### config.mk
export PLATFORM = ihp-sg13g2
export DESIGN_NAME = uart_rx
export DESIGN_NICKNAME = d
export VERILOG_FILES = /design/src/rtl/uart_rx.sv
export SDC_FILE = /design/constraint.sdc
export NUM_CORES = 1
export LEC_CHECK = 0
export BUFFER_PORTS_ARGS = -buffer_cell sg13g2_buf_4
export CAP_MARGIN = 0
export CORE_MARGIN = 30
export CORE_UTILIZATION = 50
export CTS_BUF_LIST = sg13g2_buf_4
export DETAILED_ROUTE_END_ITERATION = 12
export PLACE_DENSITY = 0.7
export SYNTH_ARGS = -nofsm -noshare
export SYNTH_HDL_FRONTEND = slang
export SYNTH_SLANG_ARGS = --single-unit
### constraint.sdc
create_clock -name CLK -period 4.1 [get_ports CLK]
set_clock_uncertainty 0.05 [all_clocks]
set_input_delay 0 -clock CLK [delete_from_list [all_inputs] [get_ports CLK]]
set_output_delay 0 -clock CLK [all_outputs]
set_load 0.02 [all_outputs]
### src/rtl/uart_rx.sv
// UART 8N1 receiver: 2-flop synchroniser, centre sampling at a sel-selected bit
// period, valid/ack handshake, one-cycle framing and overrun pulses.
module uart_rx #(
  parameter int DATA_BITS = 8,
  parameter int HALF_ADJ  = 0
) (
  input  logic                 CLK,
  input  logic                 reset_external,
  input  logic [2:0]           sel,
  input  logic                 rx_in,
  input  logic                 rx_ack,
  output logic [DATA_BITS-1:0] rx_data,
  output logic                 rx_valid,
  output logic                 frame_err,
  output logic                 overrun_err,
  output logic                 busy
);
  localparam logic [2:0] S_IDLE  = 3'd0;
  localparam logic [2:0] S_START = 3'd1;
  localparam logic [2:0] S_DATA  = 3'd2;
  localparam logic [2:0] S_STOP  = 3'd3;
  localparam logic [2:0] S_BREAK = 3'd4;

  logic                 r_sync1, r_sync2;
  logic [2:0]           r_state;
  logic [10:0]          r_cnt;
  logic [10:0]          r_per;
  logic [2:0]           r_bit;
  logic [DATA_BITS-1:0] r_shift;
  logic [DATA_BITS-1:0] r_data;
  logic                 r_valid, r_ferr, r_oerr;

  logic                 w_rx_s;
  logic [10:0]          w_sel_per;
  logic [10:0]          w_per_m1;
  logic [10:0]          w_half_m1;
  logic                 w_good;

  assign w_rx_s = r_sync2;

  always_comb begin
    case (sel)
      3'd0:    w_sel_per = 11'd1920;
      3'd1:    w_sel_per = 11'd960;
      3'd2:    w_sel_per = 11'd480;
      3'd3:    w_sel_per = 11'd320;
      3'd4:    w_sel_per = 11'd160;
      3'd5:    w_sel_per = 11'd80;
      3'd6:    w_sel_per = 11'd40;
      default: w_sel_per = 11'd20;
    endcase
  end

  // Terminal counts use the period latched at frame start, not the live sel.
  assign w_per_m1  = r_per - 11'd1;
  assign w_half_m1 = {1'b0, r_per[10:1]} + 11'(HALF_ADJ) - 11'd1;
  assign w_good    = (r_state == S_STOP) && (r_cnt == w_per_m1) && w_rx_s;

  always_ff @(posedge CLK or posedge reset_external) begin
    if (reset_external) begin
      r_sync1 <= 1'b1;
      r_sync2 <= 1'b1;
      r_state <= S_IDLE;
      r_cnt   <= '0;
      r_per   <= '0;
      r_bit   <= '0;
      r_shift <= '0;
      r_data  <= '0;
      r_valid <= 1'b0;
      r_ferr  <= 1'b0;
      r_oerr  <= 1'b0;
    end else begin
      r_sync1 <= rx_in;
      r_sync2 <= r_sync1;
      r_ferr  <= 1'b0;
      r_oerr  <= 1'b0;
      r_cnt   <= r_cnt + 11'd1;
      case (r_state)
        S_IDLE: begin
          r_cnt <= '0;
          if (!w_rx_s) begin
            r_per   <= w_sel_per;
            r_state <= S_START;
          end
        end
        S_START: begin
          if (r_cnt == w_half_m1) begin
            r_cnt   <= '0;
            r_bit   <= '0;
            r_state <= w_rx_s ? S_IDLE : S_DATA;
          end
        end
        S_DATA: begin
          if (r_cnt == w_per_m1) begin
            r_cnt   <= '0;
            r_shift <= {w_rx_s, r_shift[DATA_BITS-1:1]};
            r_bit   <= r_bit + 3'd1;
            if (r_bit == 3'(DATA_BITS-1)) r_state <= S_STOP;
          end
        end
        S_STOP: begin
          if (r_cnt == w_per_m1) begin
            r_cnt <= '0;
            if (w_rx_s) begin
              r_data  <= r_shift;
              r_state <= S_IDLE;
            end else begin
              r_ferr  <= 1'b1;
              r_state <= S_BREAK;
            end
          end
        end
        S_BREAK: begin
          // One error per low stretch: wait here until the line recovers.
          r_cnt <= '0;
          if (w_rx_s) r_state <= S_IDLE;
        end
        default: begin
          r_cnt   <= '0;
          r_state <= S_IDLE;
        end
      endcase

      if (w_good) begin
        r_valid <= 1'b1;
        r_oerr  <= r_valid && !rx_ack;
      end else if (rx_ack && r_valid) begin
        r_valid <= 1'b0;
      end
    end
  end

  assign rx_data     = r_data;
  assign rx_valid    = r_valid;
  assign frame_err   = r_ferr;
  assign overrun_err = r_oerr;
  assign busy        = (r_state != S_IDLE);

endmodule
* Word-level counts from Yosys, hierarchy flattened
Cells that the tools add are included.
** Operators by class
- Add/subtract/negate cells :: 4
- Eq/ne operators :: 19
- Muxes and demuxes :: 22
- Bitwise operators :: 1
- Reductions and logical operators :: 16
** Operators with widths (count)
- $pmux W11 S7 :: 1
- $mux W3 :: 9
- $eq A11 B11 Y1 :: 2
- $mux W11 :: 2
- $pmux W11 S2 :: 1
- $eq A3 B3 Y1 const B :: 5
- $pmux W3 S5 :: 1
- $eq A3 B2 Y1 const B :: 4
- $add A11 B1 Y11 const B :: 1
- $sub A10 B1 Y11 const B :: 1
- $sub A11 B1 Y11 const B :: 1
- $ne A2 B2 Y1 const B :: 5
- $eq A3 B1 Y1 const B :: 2
- $logic_not A3 Y1 :: 2
- $mux W1 :: 6
- $pmux W3 S2 :: 1
- $reduce_and A3 Y1 :: 2
- $reduce_and A6 Y1 :: 1
- $logic_and A1 B1 Y1 :: 4
- $reduce_and A2 Y1 :: 2
- $reduce_bool A2 Y1 :: 2
- $add A3 B1 Y3 const B :: 1
- $reduce_bool A3 Y1 :: 1
- $mux W2 :: 1
- 4 further kinds :: 4
** Word-level totals
- Register bits :: 49
- Output and inout bits :: 12
- Logic and storage cells :: 73

* Depth between registers and ports, before layout
Gate-level depths: netlist of run 1.
- Depth in word-level cells :: 5
- Gate-level depth with buffers :: 10
- Mapped depth without buffers :: 7

* Worst setup path before layout of run 1
Ideal clock, no wire load.
- Path type :: flip-flop to flip-flop
- Start point :: reg r_per[2]
- End point :: reg r_state[1]
- Arrival time :: 1.303 ns
- Required time :: 3.933 ns
- Path slack :: 2.630 ns
- Stages on the path, launching flop included :: 10
- Path buffers :: 2
- Period minus slack after synthesis :: 1.470 ns
- Cells stage by stage :: dfrbpq_1 > buf_16 > or3_1 > buf_4 > nor3_1 > nand4_1 > a22oi_1 > nand3_1 > a221oi_1 > a21o_1
** Between the ends
- Cells in the longest elaborated chain, start to end :: 4
- Elaborated cells on any way between the ends :: 8
- Those cells by class :: 2 x add/sub; 5 x eq/ne; 1 x reduce/logical
** Ends and longest elaborated chain
- from (decl) :: line 27 : logic [10:0] r_per;
- from (signal assigned) :: line 82 : r_per <= w_sel_per;
- $sub A11 B1 Y11 or $sub A10 B1 Y11 (tied branches) :: line 55, 56
- $eq A11 B11 Y1, on equally long branches :: line 94, 102, 87
- $ne A2 B2 Y1 (no source line) or $ne A2 B1 Y1 (tied branches)
- $reduce_and A6 Y1 (no source line) *
- to (signal assigned) :: line 90 : r_state <= w_rx_s ? S_IDLE : S_DATA;
- to (decl) :: line 25 : logic [2:0] r_state;
Mark *: on every way between the ends. The rest lies on a longest branch, timed or not.
A chain may end at the register's enable or synchronous reset.

* Worst setup path after layout of run 1
- Start point :: reg r_per[2]
- End point :: reg r_shift[1]
** Between the ends
- Cells in the longest elaborated chain, start to end :: 3
** Ends and longest elaborated chain
- $sub A11 B1 Y11 :: line 55 : assign w_per_m1 = r_per - 11'd1;
- $eq A11 B11 Y1 :: line 94 : if (r_cnt == w_per_m1) begin
- $reduce_and A2 Y1 (no source line)
- to (signal assigned) :: line 96 : r_shift <= {w_rx_s, r_shift[DATA_BITS-1:1]};
- to (decl) :: line 29 : logic [DATA_BITS-1:0] r_shift;
Every way passes these cells.

==> results.ini, run 1 <==
[synth]
synth.cell_area_um2 = 4820
synth_ff_type = dfrbpq_1
synthesis.instances = 285
synth_fp_nets = 292
ys_ff_latch = 47
yosys.cell_types.count = 33
syn_area_per_cell_um2 = 16.9
yosysSeqAreaShare = 0.478
ys_warn_count = 1

[floorplan]
die_x_um = 158
row_count = 25
ios = 19
core_um2 = 9250
fp.dieH_um = 158
nWellTaps = 0
start_util = 0.521
die_area_um2 = 25000

[power_and_ir_drop]
combPwrFrac = 0.301
ir_worst_vdd_v = 0.00281
intPower_mw = 0.995
power_leakage_nw = 276
power.switching_mw = 0.422
p_seq_frac = 0.569
powerDensity_nw_per_um2 = 270
swShare = 0.298
power_frac_clock = 0.130

[sta]
fin_crit_sh = 0.490
rsz0062_at_grt = no
setup_viol = 0
finalHoldViolCount = 0
relSlewSlack = 0.858
fmaxAchievable_ghz = 0.498
drv_fanout = 0
slew_violations = 0
fin_setup_tns_ns = 0
tightest_slew_ns = 0.356
layout_min_cycle_time_ns = 2.01
holdWs_ns = 0.0105

[cts]
clk_latency_ns = 0.23
cts_root_buf = buf_4
clock_sinks = 47
cts_buffer_depth = 2
cts_max_level = 3
cts_tree = done
cts_buffers = 9
post-cts-setup-buffer-count = 0
clk_pin_slew_ns = 0.05

[layout]
drive_above_1_share = 0.0963
fin_area_um2 = 5240
area_growth_pct = 8.77
fillers = 511
nNetsFinal = 330
diodes = 0

[critical_path]
setup.worst_path.start_class = register
path_max_fanout = 8
cp.required_ns = 4.16
crit_arrival_ns = 2.07
rrSetupSlack_ns = 2.09
endpoint_kind = register
r2r_start = r_per[2]$_DFFE_PP0P_
r2r_cells = 9
reg2reg_to = r_shift[1]$_DFFE_PP0P_
critical_path_class = reg -> reg

[placed_design]
placed_cell_area_um2 = 5020
gp_congestion = 0.478
port_buffers = 18
dp_hpwl_mm = 5.90

[run_status]
status = complete, no violations

[drt]
viasPerCell = 6.60
wire_per_inst_um = 24.3
drcViolationCount = 0
postRouteAntennaNets = 0
drt-initial-drc-count = 141
vias = 2126
dr.pass1.iters = 4
routed_wl_mm = 7.83

[grt]
overflow = 0
grt_pass1_vias = 2123
grt_max_degree = 9
grt_pass1_wl_mm = 13.0
antenna_found_initial = 0
grt.total_usage = 0.0457

[flow_run]
maxCapViolations = 0

[min_path]
hp-class = in -> async

==> synth_stat cells, drive strengths merged (10+ instances only) <==
master | number | share of area
nor2 | 20 | 0.030
nor3 | 18 | 0.037
nand2 | 20 | 0.030
dfrbpq | 47 | 0.48
inv | 13 | 0.015
a21oi | 13 | 0.026
nand2b | 10 | 0.019
nand3 | 13 | 0.024
mux2 | 20 | 0.075
o21ai | 20 | 0.038
nor4 | 10 | 0.025
buf | 15 | 0.040
==> cell usage in the layout, fill, tap and decap left out, drive strengths merged <==
master / synthesis / routed
nand2: 20 / 20
xor2: 8 / 8
nor3: 18 / 18
mux2: 20 / 20
nand3: 13 / 13
o21ai: 20 / 20
nor4: 10 / 10
nor2b: 6 / 6
and4: 3 / 3
a22oi: 5 / 5
and3: 2 / 2
or2: 6 / 6
or4: 1 / 1
nor2: 20 / 20
buf: 15 / 46
nand4: 4 / 4
inv: 13 / 14
dfrbpq: 47 / 47
nand2b: 10 / 10
dlygate4sd3: 0 / 5
a21oi: 13 / 13
xnor2: 6 / 6
a21o: 9 / 9
and2: 8 / 8
nand3b: 3 / 3
a221oi: 3 / 3
or3: 2 / 2
==> flip-flops by register name, summed over array words and instances, names as in the netlist <==
register / count
r_sync1: 1
r_state: 3
r_per: 9
overrun_err: 1
rx_data: 8
frame_err: 1
rx_valid: 1
r_cnt: 11
r_bit: 3
r_shift: 8
r_sync2: 1
==> cells by family after synthesis <==
group | synth area share
AOI/OAI and AO/OA | 0.107
xor gates and xnor gates | 0.0422
buffers and inverters | 0.0550
DFF | 0.478
muxes | 0.0753
and+or+nand+nor | 0.242
==> through the flow <==
stage / setup slack, ns / instances / util / power (mW)
detailed placement: 2.13 / 307 / 0.543 / 1.23
CTS: 2.10 / 322 / 0.566 / 1.42
global route: 1.95 / 322 / 0.566 / 1.50
finish: 2.09 / 322 / 0.566 / 1.42
global placement: 2.22 / 307 / 0.543 / 1.22
floorplan: 2.63 / 285 / - / 1.17
==> power by group through the flow <==
stage | Sequential (mW) | Combinational [mW] | Clock (mW)
after detailed placement | 0.813 | 0.416 | 0
after CTS | 0.804 | 0.422 | 0.189
after global placement | 0.811 | 0.407 | 0
after global routing | 0.813 | 0.476 | 0.206
after floorplan | 0.776 | 0.396 | 0
final | 0.806 | 0.427 | 0.184
==> cell type report <==
type / instances / area, µm² / area share
Sequential cell: 47 / 2300 / 0.439
Multi-Input combinational cell: 210 / 2250 / 0.430
Timing Repair Buffer: 42 / 481 / 0.0917
Clock buffer: 9 / 131 / 0.0249
Inverter: 13 / 70.8 / 0.0135
Clock inverter: 1 / 5.44 / 0.00104
==> routing by layer <==
| layer | wire length [µm] | vias up | GRT usage |
|---|---|---|---|
| Metal5 | 20 | - | 0 |
| Metal4 | 227 | 4 | 0 |
| Metal3 | 3440 | 51 | 0.0710 |
| Metal2 | 4150 | 964 | 0.117 |
| Metal1 | - | 1107 | - |
==> critical path, stage by stage (launching register included) <==
cell      delay, ns
dfrbpq_1       0.21
buf_1          0.15
or3_1          0.21
buf_1          0.16
a21oi_1        0.11
a21oi_1        0.12
nor4_2         0.24
nand3_1        0.25
buf_1          0.23
mux2_1         0.17
==> what timing repair did <==
action,in CTS,in global routing
hold endpoints to repair,11,0
hold buffers,5,0
resized for setup,0,0
==> worst max-delay path by stage <==
stage,cells after the start,to,slack [ns],startpoint
4_1_cts,9,r_shift[1]$_DFFE_PP0P_,2.10,r_per[2]$_DFFE_PP0P_
3_3_place_gp,9,r_shift[4]$_DFFE_PP0P_,2.22,r_per[2]$_DFFE_PP0P_
6_report,9,r_shift[1]$_DFFE_PP0P_,2.09,r_per[2]$_DFFE_PP0P_
2_1_floorplan,9,r_state[1]$_DFFE_PP0P_,2.63,r_per[2]$_DFFE_PP0P_
3_5_place_dp,9,r_shift[0]$_DFFE_PP0P_,2.13,r_per[2]$_DFFE_PP0P_
5_1_grt,9,r_shift[5]$_DFFE_PP0P_,1.95,r_per[2]$_DFFE_PP0P_
(Power assumes the default switching activity.)
==> run 2, diff against run 1 <==
==> constraint.sdc (replaced) <==
create_clock -name CLK -period 2 [get_ports CLK]
set_clock_uncertainty 0.05 [all_clocks]
set_input_delay 0 -clock CLK [delete_from_list [all_inputs] [get_ports CLK]]
set_output_delay 0 -clock CLK [all_outputs]
set_load 0.02 [all_outputs]
==> results.ini, run 2 (synthesized netlist as in run 1, its figures left out) <==
[run_status]
status = complete, no violations

[sta]
slew_violations = 0
layout_min_cycle_time_ns = 1.81
fmaxAchievable_ghz = 0.553
drv_fanout = 0
finalHoldViolCount = 0
rsz0062_at_grt = no
fin_crit_sh = 0.904
tightest_slew_ns = 0.297
relSlewSlack = 0.882
holdWs_ns = 0.151
fin_setup_tns_ns = 0
setup_viol = 0

[critical_path]
critical_path_class = reg -> reg
setup.worst_path.start_class = register
cp.required_ns = 2.06
endpoint_kind = register
crit_arrival_ns = 1.86
critPathMaxStageDelay_ns = 0.26
crit_chain = buf_1 -> nor3_1 -> nor4_1 -> a22oi_1 -> nor4_2 -> nand3_1 -> buf_1 -> mux2_1
crit_top_cell = buf_1
r2r_start = r_per[6]$_DFFE_PP0P_
crit_start = r_per[6]$_DFFE_PP0P_
slowest_stage = nand3_1
r2r_cells = 8
path_max_fanout = 8
rrSetupSlack_ns = 0.19

[layout]
drive_above_1_share = 0.101
mostFrequentLayoutCells = dfrbpq_1, buf_4
largestRegisters = r_cnt: 11 flops, r_per: 9 flops
largest_register = r_cnt
largest_reg_flops = 11
area_growth_pct = 9.98
nNetsFinal = 335
multi_input_area_um2 = 2250
final_common_cell = dfrbpq_1
diodes = 0
fillers = 508
final-seq-area_um2 = 2300

[grt]
grt.total_usage = 0.0436
grt_pass1_wl_mm = 12.4
grt_pass1_vias = 2125
overflow = 0
antenna_found_initial = 0
grt_max_degree = 9

[placed_design]
dp_hpwl_mm = 5.77
port_buffers = 18
gp_congestion = 0.477

[cts]
clk_latency_ns = 0.23
cts_buffer_depth = 2
cts_max_level = 3
cts_buffers = 9
cts_resized = 0
clock_sinks = 47
clk_pin_slew_ns = 0.05
cts_root_buf = buf_4
cts_tree = done

[floorplan]
fp.dieH_um = 158
row_count = 25
nWellTaps = 0
ios = 19
die_area_um2 = 25000
core_um2 = 9250
die_x_um = 158
start_util = 0.521

[drt]
dr.pass1.iters = 4
wire_per_inst_um = 23.1
wl_metal2_mm = 3.99
drt-initial-drc-count = 88
routed_wl_mm = 7.56
drcViolationCount = 0
postRouteAntennaNets = 0
wl_metal3_mm = 3.37
metal4WireLength_um = 195
vias = 2043
viasPerCell = 6.25

[flow_run]
maxCapViolations = 0

[power_and_ir_drop]
power_leakage_nw = 274
fin_total_pwr_mw = 2.89
ir_worst_vdd_v = 0.00519
powerDensity_nw_per_um2 = 544

[min_path]
holdPathStages = 0
hold_start = r_sync1$_DFF_PP1_
hp-class = reg -> reg

run 2: cell count changes in the layout (fill, tap and decap cells not counted):
cell / delta
dlygate4sd3_1: +2
buf_2: +2
buf_1: +1
run 2: path summary, 6_finish.rpt:
kind                                           to
max                        r_shift[4]$_DFFE_PP0P_
min                             r_sync2$_DFF_PP1_
max reg2reg                r_shift[4]$_DFFE_PP0P_
min reg2reg                     r_sync2$_DFF_PP1_
max in group asynchronous      r_cnt[7]$_DFF_PP0_
min in group asynchronous    r_per[3]$_DFFE_PP0P_
run 2: per-layer routing:
metal   vias up  share of wire  global-route usage
Metal1     1121              -                   -
Metal2      900           0.53               0.109
Metal3       22           0.45              0.0698
Metal4        0          0.026                   0
Metal5        -              0                   0
run 2: what timing repair did:
action / in CTS / in global routing
hold buffers: 7 / 0
setup buffers: 0 / 2
endpoints found under the setup margin: 0 / 6
hold endpoints to repair: 13 / 0
run 2: worst max-delay path: cells and delay by family (launching register included):
| family | cells | cell delay [ns] |
|---|---|---|
| flops | 1 | 0.24 |
| buf+inv | 2 | 0.38 |
| simple gates | 4 | 0.73 |
| compound gates | 1 | 0.12 |
| mux | 1 | 0.17 |
run 2: final cells by class:
type | count | share of cell area
clock buffer | 9 | 0.0246
multi-input combinational | 210 | 0.425
timing repair buffer | 47 | 0.102
clock inverter | 1 | 0.00103
inverter | 13 | 0.0134
sequential | 47 | 0.434
run 2: power breakdown:
group / total [mW] / switching [mW] / internal (mW)
clock network: 0.366 / 0.198 / 0.167
logic: 0.859 / 0.477 / 0.382
registers: 1.66 / 0.162 / 1.50
total: 2.89 / 0.837 / 2.05
run 2: per-stage QoR:
stage          cell area, µm²  cells  setup slack, ns   util
2_1_floorplan            4820    285            0.530      -
3_3_place_gp             5030    308            0.178  0.544
3_5_place_dp             5030    308            0.162  0.544
4_1_cts                  5280    325            0.135  0.571
5_1_grt                  5300    327           0.0505  0.573
6_report                 5300    327            0.192  0.573
==> run 3, diff against run 2 <==
--- a/config.mk
+++ b/config.mk
@@ -7,11 +7,13 @@
 export LEC_CHECK = 0
 export BUFFER_PORTS_ARGS = -buffer_cell sg13g2_buf_4
 export CAP_MARGIN = 0
+export CELL_PAD_IN_SITES_DETAIL_PLACEMENT = 0
+export CELL_PAD_IN_SITES_GLOBAL_PLACEMENT = 2
 export CORE_MARGIN = 30
-export CORE_UTILIZATION = 50
+export CORE_UTILIZATION = 42
 export CTS_BUF_LIST = sg13g2_buf_4
 export DETAILED_ROUTE_END_ITERATION = 12
-export PLACE_DENSITY = 0.7
+export PLACE_DENSITY_LB_ADDON = 0.1
 export SYNTH_ARGS = -nofsm -noshare
 export SYNTH_HDL_FRONTEND = slang
 export SYNTH_SLANG_ARGS = --single-unit
==> results.ini, run 3 (synthesized netlist as in run 1, its figures left out) <==
[floorplan]
row_count = 28
start_util = 0.427
die_area_um2 = 27900
nWellTaps = 0
ios = 19
die_x_um = 167
fp.dieH_um = 167
core_um2 = 11300

[grt]
grt_pass1_vias = 2174
grt.total_usage = 0.0417
antenna_found_initial = 0
overflow = 0
grt_pass1_wl_mm = 13.4
grt_max_degree = 9

[drt]
wire_per_inst_um = 25.5
metal4WireLength_um = 63
wl_metal2_mm = 4.37
vias = 2100
viasPerCell = 6.44
drcViolationCount = 0
wl_metal3_mm = 3.89
dr.pass1.iters = 4
drt-initial-drc-count = 55
routed_wl_mm = 8.33
postRouteAntennaNets = 0

[layout]
diodes = 0
mostFrequentLayoutCells = dfrbpq_1, buf_4
area_growth_pct = 9.68
nNetsFinal = 334
largest_reg_flops = 11
largest_register = r_cnt
final_common_cell = dfrbpq_1
drive_above_1_share = 0.104
largestRegisters = r_cnt: 11 flops, r_per: 9 flops
fillers = 687
fin_area_um2 = 5290

[critical_path]
critical_path_class = reg -> reg
slowest_stage = dfrbpq_1
path_max_fanout = 8
cp_num_buf_inv = 2
crit_arrival_ns = 1.87
crit_chain = or3_1 -> buf_1 -> nor3_1 -> nand4_1 -> a22oi_1 -> nand3_1 -> a22oi_1 -> buf_1 -> nor3_1
setup.worst_path.start_class = register
cp.required_ns = 2.06
endpoint_kind = register
critPathMaxStageDelay_ns = 0.25
crit_family = simple AND/OR/NAND/NOR gates

[power_and_ir_drop]
ir_worst_vdd_v = 0.00631
powerDensity_nw_per_um2 = 551
power_leakage_nw = 395

[cts]
post-cts-setup-buffer-count = 0
cts_buffer_depth = 2
cts_max_level = 3
clk_pin_slew_ns = 0.05
clock_sinks = 47
cts_root_buf = buf_4
clk_latency_ns = 0.23
cts_tree = done
cts_buffers = 9

[sta]
slew_violations = 0
layout_min_cycle_time_ns = 1.81
rsz0062_at_grt = no
setup_slack_ns = 0.190
setup_viol = 0
tightest_slew_ns = 0.287
finalHoldViolCount = 0
holdWs_ns = 0.149
fin_setup_tns_ns = 0
drv_fanout = 0
relSlewSlack = 0.885
fmaxAchievable_ghz = 0.553
fin_crit_sh = 0.905

[placed_design]
gp_congestion = 0.474
port_buffers = 18
placed_cell_area_um2 = 5050
dpl_worst_slack_ns = 0.206
dp_hpwl_mm = 6.29

[run_status]
status = complete, no violations

[flow_run]
maxCapViolations = 0

[min_path]
hp-class = reg -> reg

[run 3: changes by cell type in the layout (fill, tap and decap cells not counted)]
cell           change
buf_1              -1
buf_2              +1
dlygate4sd3_1      -1
[run 3: what timing repair did]
action	in CTS	in global routing
resized for setup	0	0
hold endpoints to repair	13	0
hold buffers	6	0
[run 3: stage by stage]
| step | power, mW | utilization | cells |
|---|---|---|---|
| after global placement | 2.54 | 0.448 | 310 |
| after global routing | 3.09 | 0.469 | 326 |
| after floorplan | 2.40 | - | 285 |
| after detailed placement | 2.54 | 0.448 | 310 |
| after CTS | 2.93 | 0.469 | 326 |
| final | 2.91 | 0.469 | 326 |
[run 3: final timing paths]
path / endpoint / slack (ns) / start / cells past startpoint
max in group asynchronous: r_cnt[9]$_DFF_PP0_ / 0.96 / reset_external / 5
worst min register to register: r_sync2$_DFF_PP1_ / 0.15 / r_sync1$_DFF_PP1_ / 0
worst max register to register: r_cnt[7]$_DFF_PP0_ / 0.19 / r_per[3]$_DFFE_PP0P_ / 9
min in group asynchronous: r_bit[0]$_DFFE_PP0P_ / 0.36 / reset_external / 3
worst max-delay path: r_cnt[7]$_DFF_PP0_ / 0.19 / r_per[3]$_DFFE_PP0P_ / 9
worst min-delay path: r_sync2$_DFF_PP1_ / 0.15 / r_sync1$_DFF_PP1_ / 0
[run 3: power breakdown]
part / internal [mW] / switching, mW / total (mW)
Clock: 0.167 / 0.206 / 0.373
Combinational: 0.382 / 0.494 / 0.876
Sequential: 1.50 / 0.163 / 1.66
[run 3: per-layer routing]
layer,vias up,share of wire,global-route usage
Metal1,1118,-,-
Metal2,972,0.53,0.101
Metal3,10,0.47,0.0694
Metal4,0,0.0076,0
Metal5,-,0,0
[run 3: layout make-up]
cell class	count	area [µm²]	share of cell area
flip-flops and latches	47	2300	0.436
multi-input cells	210	2250	0.426
repair buffers	46	524	0.0992
clock buffers	9	131	0.0247
inverters	13	70.8	0.0134
clock inverters	1	5.44	0.00103
